$ cat src/rtl/ring_osc_freq_meter.sv
// Ring oscillator frequency meter: gates the oscillator, synchronises its output
// and counts rising edges over a programmable window of clk cycles.
module ring_osc_freq_meter #(
  parameter int unsigned GATE_W        = 16,
  parameter int unsigned CNT_W         = 16,
  parameter int unsigned SYNC_STAGES   = 2,
  parameter int unsigned SETTLE_CYCLES = 4
) (
  input  logic              clk,
  input  logic              rst_n,
  input  logic              start,
  input  logic [GATE_W-1:0] gate_len,
  input  logic              osc_in,
  output logic              osc_en,
  output logic              busy,
  output logic              done,
  output logic [CNT_W-1:0]  count,
  output logic              overflow
);

  localparam int unsigned SET_W = (SETTLE_CYCLES > 1) ? $clog2(SETTLE_CYCLES) : 1;
  localparam logic [CNT_W-1:0] CNT_MAX = '1;

  typedef enum logic [1:0] {IDLE, SETTLE, MEASURE, DONE} state_e;

  state_e             state_q, state_d;
  logic [GATE_W-1:0]  gate_q, gate_d;
  logic [GATE_W-1:0]  win_q, win_d;
  logic [SET_W-1:0]   settle_q, settle_d;
  logic [CNT_W-1:0]   edge_cnt_q, edge_cnt_d;
  logic               ovf_q, ovf_d;
  logic               osc_en_q, osc_en_d;
  logic               busy_q, busy_d;
  logic               done_q, done_d;
  logic [CNT_W-1:0]   count_q, count_d;
  logic               overflow_q, overflow_d;

  logic [SYNC_STAGES-1:0] sync_q;
  logic                   hist_q;
  logic                   edge_c;
  logic [CNT_W-1:0]       edge_cnt_inc;
  logic                   ovf_inc;

  // Synchroniser chain plus one history flop for rising-edge detection
  always_ff @(posedge clk or negedge rst_n) begin
    if (!rst_n) begin
      sync_q <= '0;
      hist_q <= 1'b0;
    end else begin
      sync_q <= {sync_q[SYNC_STAGES-2:0], osc_in};
      hist_q <= sync_q[SYNC_STAGES-1];
    end
  end

  assign edge_c = sync_q[SYNC_STAGES-1] & ~hist_q;

  // Saturating edge counter update for the current cycle
  always_comb begin
    edge_cnt_inc = edge_cnt_q;
    ovf_inc      = ovf_q;
    if (edge_c) begin
      if (edge_cnt_q == CNT_MAX) begin
        ovf_inc = 1'b1;
      end else begin
        edge_cnt_inc = edge_cnt_q + CNT_W'(1);
      end
    end
  end

  always_comb begin
    state_d    = state_q;
    gate_d     = gate_q;
    win_d      = win_q;
    settle_d   = settle_q;
    edge_cnt_d = edge_cnt_q;
    ovf_d      = ovf_q;
    osc_en_d   = osc_en_q;
    busy_d     = busy_q;
    done_d     = 1'b0;
    count_d    = count_q;
    overflow_d = overflow_q;

    case (state_q)
      IDLE: begin
        if (start) begin
          state_d    = SETTLE;
          gate_d     = gate_len;
          settle_d   = '0;
          edge_cnt_d = '0;
          ovf_d      = 1'b0;
          osc_en_d   = 1'b1;
          busy_d     = 1'b1;
        end
      end
      SETTLE: begin
        if (settle_q == SET_W'(SETTLE_CYCLES - 1)) begin
          if (gate_q == '0) begin
            state_d    = DONE;
            osc_en_d   = 1'b0;
            done_d     = 1'b1;
            count_d    = edge_cnt_q;
            overflow_d = ovf_q;
          end else begin
            state_d = MEASURE;
            win_d   = gate_q;
          end
        end else begin
          settle_d = settle_q + SET_W'(1);
        end
      end
      MEASURE: begin
        edge_cnt_d = edge_cnt_inc;
        ovf_d      = ovf_inc;
        win_d      = win_q - GATE_W'(1);
        // Last window cycle: its own edge is folded into the latched result
        if (win_q == GATE_W'(1)) begin
          state_d    = DONE;
          osc_en_d   = 1'b0;
          done_d     = 1'b1;
          count_d    = edge_cnt_inc;
          overflow_d = ovf_inc;
        end
      end
      DONE: begin
        state_d = IDLE;
        busy_d  = 1'b0;
      end
      default: begin
        state_d  = IDLE;
        osc_en_d = 1'b0;
        busy_d   = 1'b0;
      end
    endcase
  end

  always_ff @(posedge clk or negedge rst_n) begin
    if (!rst_n) begin
      state_q    <= IDLE;
      gate_q     <= '0;
      win_q      <= '0;
      settle_q   <= '0;
      edge_cnt_q <= '0;
      ovf_q      <= 1'b0;
      osc_en_q   <= 1'b0;
      busy_q     <= 1'b0;
      done_q     <= 1'b0;
      count_q    <= '0;
      overflow_q <= 1'b0;
    end else begin
      state_q    <= state_d;
      gate_q     <= gate_d;
      win_q      <= win_d;
      settle_q   <= settle_d;
      edge_cnt_q <= edge_cnt_d;
      ovf_q      <= ovf_d;
      osc_en_q   <= osc_en_d;
      busy_q     <= busy_d;
      done_q     <= done_d;
      count_q    <= count_d;
      overflow_q <= overflow_d;
    end
  end

  assign osc_en   = osc_en_q;
  assign busy     = busy_q;
  assign done     = done_q;
  assign count    = count_q;
  assign overflow = overflow_q;

endmodule

$ cat config.mk
export PLATFORM = ihp-sg13g2
export DESIGN_NAME = ring_osc_freq_meter
export DESIGN_NICKNAME = d
export VERILOG_FILES = /design/src/rtl/ring_osc_freq_meter.sv
export SDC_FILE = /design/constraint.sdc
export NUM_CORES = 1
export LEC_CHECK = 0
export ABC_CLOCK_PERIOD_IN_PS = 1800
export BUFFER_PORTS_ARGS = -buffer_cell sg13g2_buf_2
export CAP_MARGIN = 15
export CORE_UTILIZATION = 35
export CTS_CLUSTER_SIZE = 8
export DETAILED_ROUTE_END_ITERATION = 8
export PLACE_DENSITY = 0.57
export SYNTH_ARGS = -nofsm -noshare
export SYNTH_HDL_FRONTEND = slang
export SYNTH_SLANG_ARGS = --single-unit
$ cat constraint.sdc
create_clock -name clk -period 1.8 [get_ports clk]
set_clock_uncertainty 0.1 [all_clocks]
set_input_delay 0.36 -clock clk [delete_from_list [all_inputs] [get_ports clk]]
set_output_delay 0.36 -clock clk [all_outputs]
set_load 0.01 [all_outputs]
# After elaboration in Yosys (flattened, before gate mapping)
# Index checks and enable logic that the tools add are counted.
# op_classes
n_addsub	3
eq_ne	12
muxes	37
bitwise_logic	2
reduce_logical	15
# op_table
cell	n
$mux 16	8
$pmux 16 s2	3
$add 16x1->16 const B	1
$eq 16x1->1 const B	1
$eq 16x16->1 const B	1
$logic_not 16->1	1
$sub 16x1->16 const B	1
$mux 1	14
$ne 2x2->1 const B	6
$mux 2	5
$reduce_and 3->1	3
$pmux 1 s2	4
$pmux 2 s4	1
$reduce_bool 2->1	4
$eq 2x2->1 const B	3
$reduce_and 2->1	3
$reduce_and 5->1	1
$pmux 2 s2	1
$reduce_and 4->1	1
$pmux 1 s3	1
$reduce_bool 3->1	1
$add 2x1->2 const B	1
$eq 2x1->1 const B	1
$logic_not 2->1	1
other kinds (2)	2
# word_totals
reg_bits	76
in_bits	20
out_inout_bits	20

# Depth between registers and ports, before layout
# Gate-level depths: netlist of the first run.
# depth
word_depth	5
mapped_depth	8

# Least setup slack after synthesis of the first run
# OpenSTA, ideal clock, no wires.
# synth_timing
kind	register -> register
startpoint	reg state_q[1]
endpoint	reg count_q[12], in the netlist count[12]
setup_time_ns	0.122
arrival_ns	1.141
required_ns	1.578
path_slack_ns	0.437
stages_incl_launch_ff	8
synth_period_minus_slack_ns	1.363
path_cell_list	dfrbpq_1 buf_8 nor2b_2 buf_8 nand4_1 nor3_2 mux2_1 mux2_1
# synth_via
elab_chain_cells	3
# synth_rtl
item	line_no	rtl
start: declaration	26	state_e state_q, state_d;
start signal: assignment	150	state_q <= state_d;
$eq 2x1->1 / $eq 2x2->1 (equally long branches)	83	case (state_q)
$ne 2x2->1 (no source line) / $reduce_bool 2->1 (equally long branches)	--	
$reduce_and 4->1 (no source line)	--	
end signal: assignment	159	count_q <= count_d;
end: declaration	35	logic [CNT_W-1:0] count_q, count_d;
# Several ways; a longest one is shown, not always the timed one.
# A chain may end at the register's enable or synchronous reset.

# Worst setup path after layout of the first run
# layout_timing
startpoint	reg state_q[0]
endpoint	reg win_q[7]
# layout_via
elab_chain_cells	3
# layout_rtl
item	line_no	rtl
$eq 2x1->1 / $eq 2x2->1 (equally long branches)	83	
$ne 2x2->1 (no source line) / $reduce_bool 2->1 (equally long branches)	--	
$reduce_and 3->1 (no source line)	--	
end signal: assignment	152	win_q <= win_d;
end: declaration	28	logic [GATE_W-1:0] win_q, win_d;
# Several ways; a longest one is shown, not always the timed one.

==> results of run 1 <==
==> cell type report <==
cell class,instances,share of cell area [%]
Inverter,30,1.94
Clock inverter,4,0.259
Clock buffer,17,8.91
Timing Repair Buffer,89,8.85
Sequential cell,76,44.3
Multi-Input combinational cell,283,35.8
==> report_power, final <==
| group | total (W) | internal, W | switching, W |
|---|---|---|---|
| logic | 0.00105 | 0.000470 | 0.000580 |
| clock network | 0.00189 | 0.00133 | 0.000554 |
| registers | 0.00321 | 0.00293 | 0.000282 |
| total | 0.00615 | 0.00474 | 0.00142 |
==> worst paths after layout <==
kind                              endpoint  slack [ns]  cells past startpoint
max in group asynchronous         count[4]        0.95                      3
worst max-delay path              win_q[7]        0.22                      6
min in group asynchronous       gate_q[10]        0.19                      1
worst max register to register    win_q[7]        0.22                      6
worst min-delay path             sync_q[0]        0.06                      1
worst min register to register   sync_q[1]        0.09                      0
==> repair_timing <==
| item | CTS | global route |
|---|---|---|
| setup buffers | 0 | 0 |
| hold buffers | 0 | 0 |
| endpoints found under the setup margin | 0 | 3 |
| resized for setup | 0 | 1 |
==> worst register-to-register path: cells and delay by family, from the launching register on <==
family                 cells  stage delay, ns
AO/OA/AOI/OAI              3            0.48
buffers and inverters      2            0.40
flip-flops                 1            0.23
AND/OR/NAND/NOR            1            0.27
==> through the flow <==
step / setup slack, ns / utilization [%] / total power [W]
finish: 0.217 / 42.3 / 0.00615
global route: 0.0288 / 42.3 / 0.00644
CTS: 0.119 / 42.3 / 0.00618
detailed placement: 0.123 / 38.4 / 0.00428
global placement: 0.172 / 38.4 / 0.00426
floorplan: 0.437 / - / 0.00392
==> Yosys cell counts (all sizes together) <==
cell / number / area share [%]
dfrbpq: 76 / 52
o21ai: 50 / 6.4
a21oi: 32 / 4.1
inv: 30 / 2.3
nand2: 29 / 3.0
mux2: 28 / 7.1
buf: 23 / 3.2
a22oi: 21 / 3.2
nor2: 19 / 1.9
nand3: 15 / 1.9
nor4: 14 / 2.6
nand4: 12 / 1.8
and2: 9 / 1.1
nand2b: 9 / 1.1
nor2b: 9 / 1.2
nor3: 7 / 1.1
a21o: 6 / 1.1
and4: 5 / 1.0
xnor2: 5 / 1.0
and3: 3 / 0.54
xor2: 3 / 0.61
a221oi: 2 / 0.41
nand3b: 2 / 0.36
or2: 2 / 0.26
or3: 1 / 0.18
==> sequential cells by signal, indices dropped and copies added, names as in the netlist <==
name        count
osc_en          1
gate_q         16
state_q         2
sync_q          2
count          16
settle_q        2
hist_q          1
edge_cnt_q     16
busy            1
win_q          16
done            1
ovf_q           1
overflow        1
==> cells by family (layout without fill, tap and decap cells) <==
| logic type | Yosys count | after routing |
|---|---|---|
| AOI/OAI and AO/OA | 111 | 111 |
| xor gates and xnor gates | 8 | 8 |
| buffers and inverters | 53 | 140 |
| DFF | 76 | 76 |
| muxes | 28 | 28 |
| and+or+nand+nor | 136 | 136 |
==> per-layer routing <==
layer / routed length [µm] / global-route usage [%] / share of wire [%] / vias up
Metal1: - / - / - / 1705
Metal2: 7190 / 15.2 / 54 / 1528
Metal3: 5900 / 9.42 / 44 / 65
Metal4: 329 / 0.0575 / 2.5 / 0
Metal5: 0 / 0 / 0 / -
==> results.txt, run 1 <==
The row count is 37. For the final routed database, the setup TNS stands at 0 ns. Synthesis produced a netlist whose cell count is 412. The tightest min-delay check is of the input port to flip-flop type. The root buffer cell chosen for the clock tree is sg13g2_buf_8. The final max-slew violation count is 0. The wire length of the first global-routing pass came out at 21400 µm. STA classifies the critical path endpoint as a flip-flop. The global router's overall resource usage came out at 6.01%.

The number of synthesized register bits came out at 76. The number of max-fanout violations in the final report came out at 1. In the layout the commonest cells are sg13g2_dfrbpq_1 (76), sg13g2_o21ai_1 (50), sg13g2_buf_1 (46). Counting stages on the worst path, the most repeated cell is sg13g2_buf_1. Of the total synthesized cell area, the portion taken by XOR and XNOR cells is 1.63%.

The number of hold violations in the final report is 0. The total wire length after detailed routing came out at 13400 µm. The run finished, with violations left. The post-route fraction of the period consumed by the critical path came out at 87.9%. The count of buffers from port buffering came out at 39. The pin slew with the least headroom to its limit is 0.492 ns. The final reports fail on fanout limit.

The final routed DRC violation total came out at 0. Setup violations remaining at the end of the flow were counted as 0. The count of buffering cells on the critical path with inverters included came out at 2.

The final-stage net count is 517. The power density relative to cell area came out at 732 nW/µm². The main combinational cell family by area after synthesis is simple AND/OR/NAND/NOR gates.

The die height is 178 µm. The total via count after detailed routing came out at 3298. The number of standard cells in the final layout excluding fillers came out at 499. Walking the worst path, the cells encountered are nand2b_1 > buf_1 > a22oi_1 > buf_1 > a21oi_1 > a21o_1. The core box area came out at 19900 µm². The initial core utilization came out at 35.8%. The clock passes through at most 2 buffers. The total leakage power is 768 nW. The endpoint arrival time on the critical path came out at 1.66 ns. The worst-path maximum fanout is 8. The number of nets with antenna violations after routing came out at 0.

The cell type of the slowest stage on the worst timing path is sg13g2_nand2b_1. The number of warning messages in the yosys log is 1. The total overflow left after global routing is 0. The CTS buffer count came out at 17. The CTS tree is built. The critical path launch point is state_q[0]. The clock input transition at the sequential cells of the worst setup and hold paths is 0.03 ns. In the final layout, the share of cells above drive strength 1 is 13.4%. The placed instances occupy a cell area of 7630 µm².

The worst hold slack after final layout is 0.0586 ns. The initial antenna violation count came out at 0. Tap insertion was completed with 0 tapcells.

The count of placed standard cells including taps came out at 478. The critical path class is flip-flop to flip-flop. The global placer's final weighted congestion came out at 0.467. The worst setup path is launched from a flip-flop. The violation count after the first detailed-route iteration came out at 163. In this run the mean area of a mapped cell was 17.3 µm².

For this run, the slowest stage of the critical path takes 0.27 ns. The footprint of the flip-flops and latches came out at 3720 µm². The library cell used most frequently in the layout, excluding fill and tap cells, is sg13g2_dfrbpq_1. The H-tree depth reported by CTS came out at 4. The clock period minus worst slack came out at 1.58 ns. The finished cells cover 8410 µm². The startpoint identified for the worst register-to-register timing path is state_q[0].

The worst voltage drop across the vdd grid is 0.00939 V. The share of synthesized cell area in and, or, nand and nor gates is 18.2%. The number of nets produced by synthesis came out at 432. The repair_antennas step left the layout with diodes totalling 0. The number of I/O pins came out at 40. The pre-antenna-repair detailed-routing pass consisted of 4 iterations. The CTS sink count came out at 76. The pin count of the biggest net entering global routing is 17. The routed length per instance is 26.9 µm. The multiplexer share of the synthesized area is 7.14%. The number of different library cells used by synthesis comes to 31. The die width is 178 µm. The data required time of the worst path is 1.87 ns. The register area share after synthesis is 52.4%. Setup repair after global routing left no endpoint under its margin. The via count of the first global-routing pass came out at 3329.

The launch instance of the worst min-delay path is osc_in. The HPWL after detailed placement came out at 10300 µm. The worst slew margin relative to its limit is 80.4%.

The clock latency of the later-clocked register in the worst-skew pair is 0.29 ns. The die covers 31500 µm². The footprint of the multi-input gates is 3010 µm². The highest achievable clock rate is 632 MHz.

The family with the most delay on the worst path is compound AO/OA/AOI/OAI gates. The filler cell count in the final layout came out at 1200. The synthesis-to-finish area growth is 18.2%. The cell area that synthesis handed to floorplanning was 7110 µm².

The number of max-capacitance violations reported is 0. The detailed-route vias per instance came out at 6.61. The synthesized netlist devotes 15.1% of its cell area to compound gates.
Note: power is estimated with default switching activity, not from simulation.
==> inputs of run 2 (changes only) <==
--- a/config.mk
+++ b/config.mk
@@ -11,6 +11,7 @@
 export CORE_UTILIZATION = 35
 export CTS_CLUSTER_SIZE = 8
 export DETAILED_ROUTE_END_ITERATION = 8
+export MAX_ROUTING_LAYER = Metal4
 export PLACE_DENSITY = 0.57
 export SYNTH_ARGS = -nofsm -noshare
 export SYNTH_HDL_FRONTEND = slang
==> run 2 against run 1 <==
The flow still finishes with violations (fanout limit). Global-route usage grew 2.3 points. Final area did not move. Critical path depth unchanged. Critical path type unchanged. Largest power group unchanged. Highest routed layer unchanged.
==> results.txt, run 2 (synthesis gave the netlist of run 1 again) <==
The routed length per instance came out at 26.8 µm (was 26.9 µm). The endpoint arrival time on the critical path came out at 1.67 ns (was 1.66 ns). The worst hold slack after final layout is 0.0576 ns (was 0.0586 ns). The global placer's final weighted congestion came to 0.576 (was 0.467). The final number of setup-violating endpoints came out at 0 (unchanged).

The buffer type at the clock tree root is sg13g2_buf_8 (unchanged). The synthesis-to-finish area growth is 18.2% (unchanged). The number of stages on the worst hold path came out at 1 (unchanged). The CTS sink count is 76 (unchanged). The data required time of the worst path was 1.87 ns (about the same).

The clock input transition at the sequential cells of the worst setup and hold paths is 0.03 ns (about the same). Most frequent cells in the layout: sg13g2_dfrbpq_1 (76), sg13g2_o21ai_1 (50), sg13g2_buf_1 (46) (unchanged). The CTS tree is built (unchanged). The placed cell area came out at 7630 µm² (unchanged). The worst slew margin relative to its limit is 80.3% (was 80.4%). The die width came out at 178 µm (unchanged). Failing checks: fanout limit (unchanged). The post-route standard cell area excluding fillers is 8410 µm² (unchanged). The number of max-fanout violations in the final report is 1 (unchanged).

The count of placed standard cells including taps was 478 (unchanged). The initial antenna violation count is 0 (unchanged). The tap cell instance count was 0 (unchanged). The core occupancy in the finished layout came out at 42.3% (unchanged). The HPWL after detailed placement is 10300 µm (unchanged). The number of detailed-routing iterations run before antenna repair came out at 4 (unchanged).

The pin slew with the least headroom to its limit came out at 0.493 ns (was 0.492 ns). The total wire length after detailed routing was 13400 µm (about the same). The total congestion overflow came out at 0 (unchanged).

The most frequent standard cell in the layout excluding fill and tap cells is sg13g2_dfrbpq_1 (unchanged). The total via count after detailed routing was 3293 (was 3298). The proportion of layout cells with a drive suffix above 1 is 13.4% (unchanged). The final-stage net count is 517 (unchanged). The count of buffers from port buffering is 39 (unchanged). Outcome: finished, violations left (unchanged). The worst-path maximum fanout is 8 (unchanged). The worst reg2reg path depth came out at 6 (unchanged).

The highest achievable clock rate is 626 MHz (was 632 MHz). The worst-case hold path end point is sync_q[0] (unchanged). The number of nets with antenna violations after routing is 0 (unchanged). The type of element launching the critical path is a flip-flop (unchanged). The final routed DRC violation total came out at 0 (unchanged). The row count is 37 (unchanged). The critical path class is flip-flop to flip-flop (unchanged). The power density relative to cell area came out at 732 nW/µm² (about the same). The wire length of the first global-routing pass came out at 21400 µm (unchanged). The worst voltage drop across the vdd grid came out at 0.00940 V (was 0.00939 V). The pin count of the biggest net entering global routing was 17 (unchanged). The number of standard cells in the final layout excluding fillers came out at 499 (unchanged). The post-route fraction of the period consumed by the critical path came out at 88.8% (was 87.9%). The launch instance of the worst min-delay path is osc_in (unchanged). The area enclosed by the die boundary is 31500 µm² (unchanged).

The class of the tightest hold or removal check is input port to flip-flop (unchanged). The count of inserted antenna diode cells is 0 (unchanged). The post-CTS repair timing setup buffer count was 0 (unchanged). The worst-case register-to-register setup slack came to 0.20 ns (was 0.22 ns). The H-tree depth reported by CTS came to 4 (unchanged).

Unrepaired setup endpoints after global routing: no (unchanged). The number of I/O pins is 40 (unchanged). The capturing point of the worst reg2reg path is count[5] (was win_q[7]).

The number of buffers between clock root and the deepest sink was 2 (unchanged). The violation count after the first detailed-route iteration was 197 (was 163). The global router's overall resource usage came out at 8.31% (was 6.01%). The clock latency of the later-clocked register in the worst-skew pair is 0.29 ns (about the same).

The worst reg2reg path startpoint is state_q[0] (unchanged). The initial core utilization was 35.8% (unchanged). The core box area came out at 19900 µm² (unchanged). The setup total negative slack came out at 0 ns (unchanged). The number of hold violations in the final report is 0 (unchanged). The number of buffers inserted for hold repair after clock tree synthesis came out at 0 (unchanged). The detailed-route vias per instance is 6.60 (was 6.61). The final max-slew violation count is 0 (unchanged). The die height came out at 178 µm (unchanged).

The number of max-capacitance violations reported was 0 (unchanged). The category of the worst setup path capture point is a flip-flop (unchanged). The clock period minus worst slack is 1.60 ns (was 1.58 ns). The total leakage power is 768 nW (unchanged). The CTS buffer count is 17 (unchanged). The via count of the first global-routing pass was 3360 (was 3329).
-- run 2: where the power goes --
group          internal, W  switching [W]
Clock              0.00133       0.000551
Combinational     0.000470       0.000580
Sequential         0.00293       0.000284
-- run 2: what timing repair did --
item / in CTS / in global routing
gates resized for setup: 0 / 1
endpoints found under the hold margin: 0 / 0
setup endpoints to repair: 0 / 3
-- run 2: cell type report --
class                      count  area (µm²)
clock buffer                  17         749
clock inverter                 4        21.8
fill                        1200       11500
inverter                      30         163
multi-input combinational    283        3010
sequential                    76        3720
timing repair buffer          89         744
-- run 2: per-stage QoR --
step | setup WS, ns | power [W]
6_report | 0.202 | 0.00615
5_1_grt | 0.0458 | 0.00644
4_1_cts | 0.119 | 0.00618
3_5_place_dp | 0.123 | 0.00428
3_3_place_gp | 0.172 | 0.00426
2_1_floorplan | 0.437 | 0.00392
-- run 2: worst max-delay path, cell delays in order, from the launching register on --
cell and delay, ns:
sg13g2_dfrbpq_1 0.25, sg13g2_nor2b_1 0.23, sg13g2_and2_1 0.19, sg13g2_nand3_1 0.14, sg13g2_a22oi_1 0.33, sg13g2_buf_1 0.17, sg13g2_a22oi_1 0.06
-- run 2: how the worst max path moves through the flow --
stage	slack (ns)	to	startpoint	cells after the start
floorplan	0.44	count[12]	state_q[1]	7
global placement	0.17	count[4]	win_q[6]	7
detailed placement	0.12	count[5]	win_q[6]	5
CTS	0.12	count[5]	win_q[6]	7
global route	0.05	win_q[9]	state_q[0]	6
finish	0.20	count[5]	state_q[0]	6
-- run 2: per-layer routing --
metal | track usage (%) | routed length, µm
Metal2 | 15.1 | 7180
Metal3 | 9.43 | 5900
Metal4 | 0.0575 | 303
Metal5 | - | 0
==> inputs of run 3 (changes only) <==
--- a/config.mk
+++ b/config.mk
@@ -5,7 +5,7 @@
 export SDC_FILE = /design/constraint.sdc
 export NUM_CORES = 1
 export LEC_CHECK = 0
-export ABC_CLOCK_PERIOD_IN_PS = 1800
+export ABC_CLOCK_PERIOD_IN_PS = 1900
 export BUFFER_PORTS_ARGS = -buffer_cell sg13g2_buf_2
 export CAP_MARGIN = 15
 export CORE_UTILIZATION = 35
==> constraint.sdc (replaced) <==
create_clock -name clk -period 1.9 [get_ports clk]
set_clock_uncertainty 0.1 [all_clocks]
set_input_delay 0.38 -clock clk [delete_from_list [all_inputs] [get_ports clk]]
set_output_delay 0.38 -clock clk [all_outputs]
set_load 0.01 [all_outputs]
==> run 3 against run 2 <==
The run still ends with fanout limit unresolved. Sequential power decreased by 6%. Total power down 5.6%. Critical path depth rose by 1. Worst setup slack gained 0.037 ns. Sequential share of layout area grew 0.31 points. Clock-buffer cell count did not move. First-iteration DRC count increased by 12%. Register-to-register slack improved by 0.04 ns. Clock power fell by 5%. Critical endpoint is now count[3]. Largest power group unchanged.
==> results.txt, run 3 (synthesis gave the netlist of run 1 again) <==
The total congestion overflow is 0 (unchanged). The type of element launching the critical path is a flip-flop (unchanged). The sequential cell fraction of total power is 52.3% (about the same). The detailed-route vias per instance came out at 6.63 (was 6.60).

The internal cell power came out at 0.00448 W (was 0.00474 W). Outcome: finished, violations left (unchanged). The post-CTS repair timing setup buffer count is 0 (unchanged). The clock period minus worst slack came to 1.66 ns (was 1.60 ns). The buffer type at the clock tree root is sg13g2_buf_8 (unchanged). The area enclosed by the die boundary is 31500 µm² (unchanged). The tap cell instance count came out at 0 (unchanged).

The initial antenna violation count is 0 (unchanged). The count of placed standard cells including taps came to 473 (was 478). Failing checks: fanout limit (unchanged).

The final routed DRC violation total is 0 (unchanged). The violation count after the first detailed-route iteration came out at 220 (was 197). The number of detailed-routing iterations run before antenna repair is 4 (unchanged). The post-layout worst setup margin is 0.238 ns (was 0.202 ns). The number of standard cells in the final layout excluding fillers is 494 (was 499). The total chip power is 0.00581 W (was 0.00615 W). The setup total negative slack came out at 0 ns (unchanged).

Unrepaired setup endpoints after global routing: no (unchanged). The total wire length after detailed routing came out at 13200 µm (was 13400 µm). The clock latency of the later-clocked register in the worst-skew pair came out at 0.29 ns (about the same). The number of hold violations in the final report came out at 0 (unchanged). The via count of the first global-routing pass is 3445 (was 3360).

The total via count after detailed routing came out at 3275 (was 3293). The number of I/O pins was 40 (unchanged). The CTS tree was built (unchanged).

The footprint of the multi-input gates is 3000 µm² (was 3010 µm²). The initial core utilization came out at 35.8% (unchanged). The CTS sink count was 76 (unchanged). The number of nets with antenna violations after routing came out at 0 (unchanged). The endpoint arrival time on the critical path came out at 1.74 ns (was 1.67 ns).

The number of buffers between clock root and the deepest sink is 2 (unchanged). The wire length of the first global-routing pass is 21400 µm (about the same). The power share of the combinational group is 16.9% (was 17.1%). The row count came out at 37 (unchanged). The CTS buffer count came out at 17 (unchanged). The die height was 178 µm (unchanged). The post-route fraction of the period consumed by the critical path came out at 87.5% (was 88.8%). The critical path class is flip-flop to flip-flop (unchanged). The switching power total came to 0.00133 W (was 0.00142 W). The routed length per instance is 26.7 µm (was 26.8 µm). The count of inserted antenna diode cells came out at 0 (unchanged).

The count of instances resized after the clock tree is built was 0 (unchanged). The fraction of power spent switching nets came out at 22.9% (was 23.0%). The final max-slew violation count came out at 0 (unchanged). The data required time of the worst path is 1.98 ns (was 1.87 ns). Most frequent cells in the layout: sg13g2_dfrbpq_1 (76), sg13g2_o21ai_1 (50), sg13g2_buf_2 (44) (was sg13g2_dfrbpq_1 (76), sg13g2_o21ai_1 (50), sg13g2_buf_1 (46)). The global placer's final weighted congestion came out at 0.600 (was 0.576). The core box area was 19900 µm² (unchanged). The most frequent standard cell in the layout excluding fill and tap cells is sg13g2_dfrbpq_1 (unchanged). The HPWL after detailed placement is 10200 µm (was 10300 µm). The filler cell count in the final layout is 1213 (was 1200). The count of buffers from port buffering came out at 39 (unchanged).

The part of the total power dissipated in the clock network came out at 30.8% (was 30.7%). The global router's overall resource usage came to 8.26% (was 8.31%). The category of the worst setup path capture point is a flip-flop (unchanged). The class of the tightest hold or removal check is input port to flip-flop (unchanged). The synthesis-to-finish area growth is 17.4% (was 18.2%). The number of max-fanout violations in the final report came out at 1 (unchanged). The total leakage power came to 768 nW (about the same). The worst-path maximum fanout came to 8 (unchanged). The worst slew margin relative to its limit is 81.3% (was 80.3%).

The highest achievable clock rate came out at 602 MHz (was 626 MHz). The clock input transition at the sequential cells of the worst setup and hold paths was 0.03 ns (about the same). The number of max-capacitance violations reported came out at 0 (unchanged). The number of buffers inserted for hold repair after clock tree synthesis is 0 (unchanged). The proportion of layout cells with a drive suffix above 1 came to 13.8% (was 13.4%). The pin slew with the least headroom to its limit came out at 0.468 ns (was 0.493 ns). The final number of setup-violating endpoints came out at 0 (unchanged). The power density relative to cell area came out at 695 nW/µm² (was 732 nW/µm²).

The footprint of the flip-flops and latches came out at 3720 µm² (unchanged). The H-tree depth reported by CTS is 4 (unchanged). The worst setup slack after placement came to 0.251 ns (was 0.123 ns).

The die width came out at 178 µm (unchanged). The pin count of the biggest net entering global routing came out at 17 (unchanged). The final-stage net count is 512 (was 517). The worst voltage drop across the vdd grid is 0.0102 V (was 0.00940 V).
-- run 3: cell count changes in the layout (fill, tap and decap cells not counted), sizes merged --
cell / before / now
buf: 106 / 101
-- run 3: final timing paths --
kind / startpoint / endpoint / slack, ns / cells past startpoint
max in group asynchronous: rst_n / osc_en / 1.04 / 3
worst max-delay path: win_q[6] / count[3] / 0.24 / 7
worst max register to register: win_q[6] / count[3] / 0.24 / 7
min in group asynchronous: rst_n / gate_q[10] / 0.21 / 1
worst min register to register: sync_q[0] / sync_q[1] / 0.10 / 0
worst min-delay path: osc_in / sync_q[0] / 0.08 / 1
-- run 3: layout make-up --
type / count / share of cell area, %
inverter: 30 / 1.96
multi-input combinational: 283 / 35.9
sequential: 76 / 44.6
timing repair buffer: 84 / 8.34
clock buffer: 17 / 8.97
clock inverter: 4 / 0.261
-- run 3: worst max-delay path: stages, from the launching register on --
cell and delay, ns:
sg13g2_dfrbpq_1 0.21, sg13g2_nor4_1 0.38, sg13g2_nand3_1 0.22, sg13g2_nor2b_1 0.13, sg13g2_a22oi_1 0.11, sg13g2_buf_1 0.13, sg13g2_buf_2 0.13, sg13g2_mux2_1 0.14
-- run 3: per-stage QoR --
step                      instance area (µm²)  utilization (%)  hold WS [ns]
after floorplan                          7110                -        0.0836
after global placement                   7580             38.1        0.0844
after detailed placement                 7580             38.1        0.0927
after CTS                                8350             42.0        0.0608
after global routing                     8350             42.0        0.0542
final                                    8350             42.0        0.0792
-- run 3: routing by layer --
metal   track usage (%)  up-vias  wire, µm
Metal1                -     1684         -
Metal2             14.9     1501      6870
Metal3             9.37       90      5830
Metal4            0.187        0       491
Metal5                -        -         0
-- run 3: power by group through the flow --
stage               Combinational, W  Sequential [W]  Clock, W
global placement            0.000981         0.00305         0
finish                      0.000983         0.00303   0.00179
floorplan                   0.000745         0.00297         0
CTS                         0.000987         0.00304   0.00182
global route                 0.00112         0.00308   0.00188
detailed placement          0.000981         0.00306         0
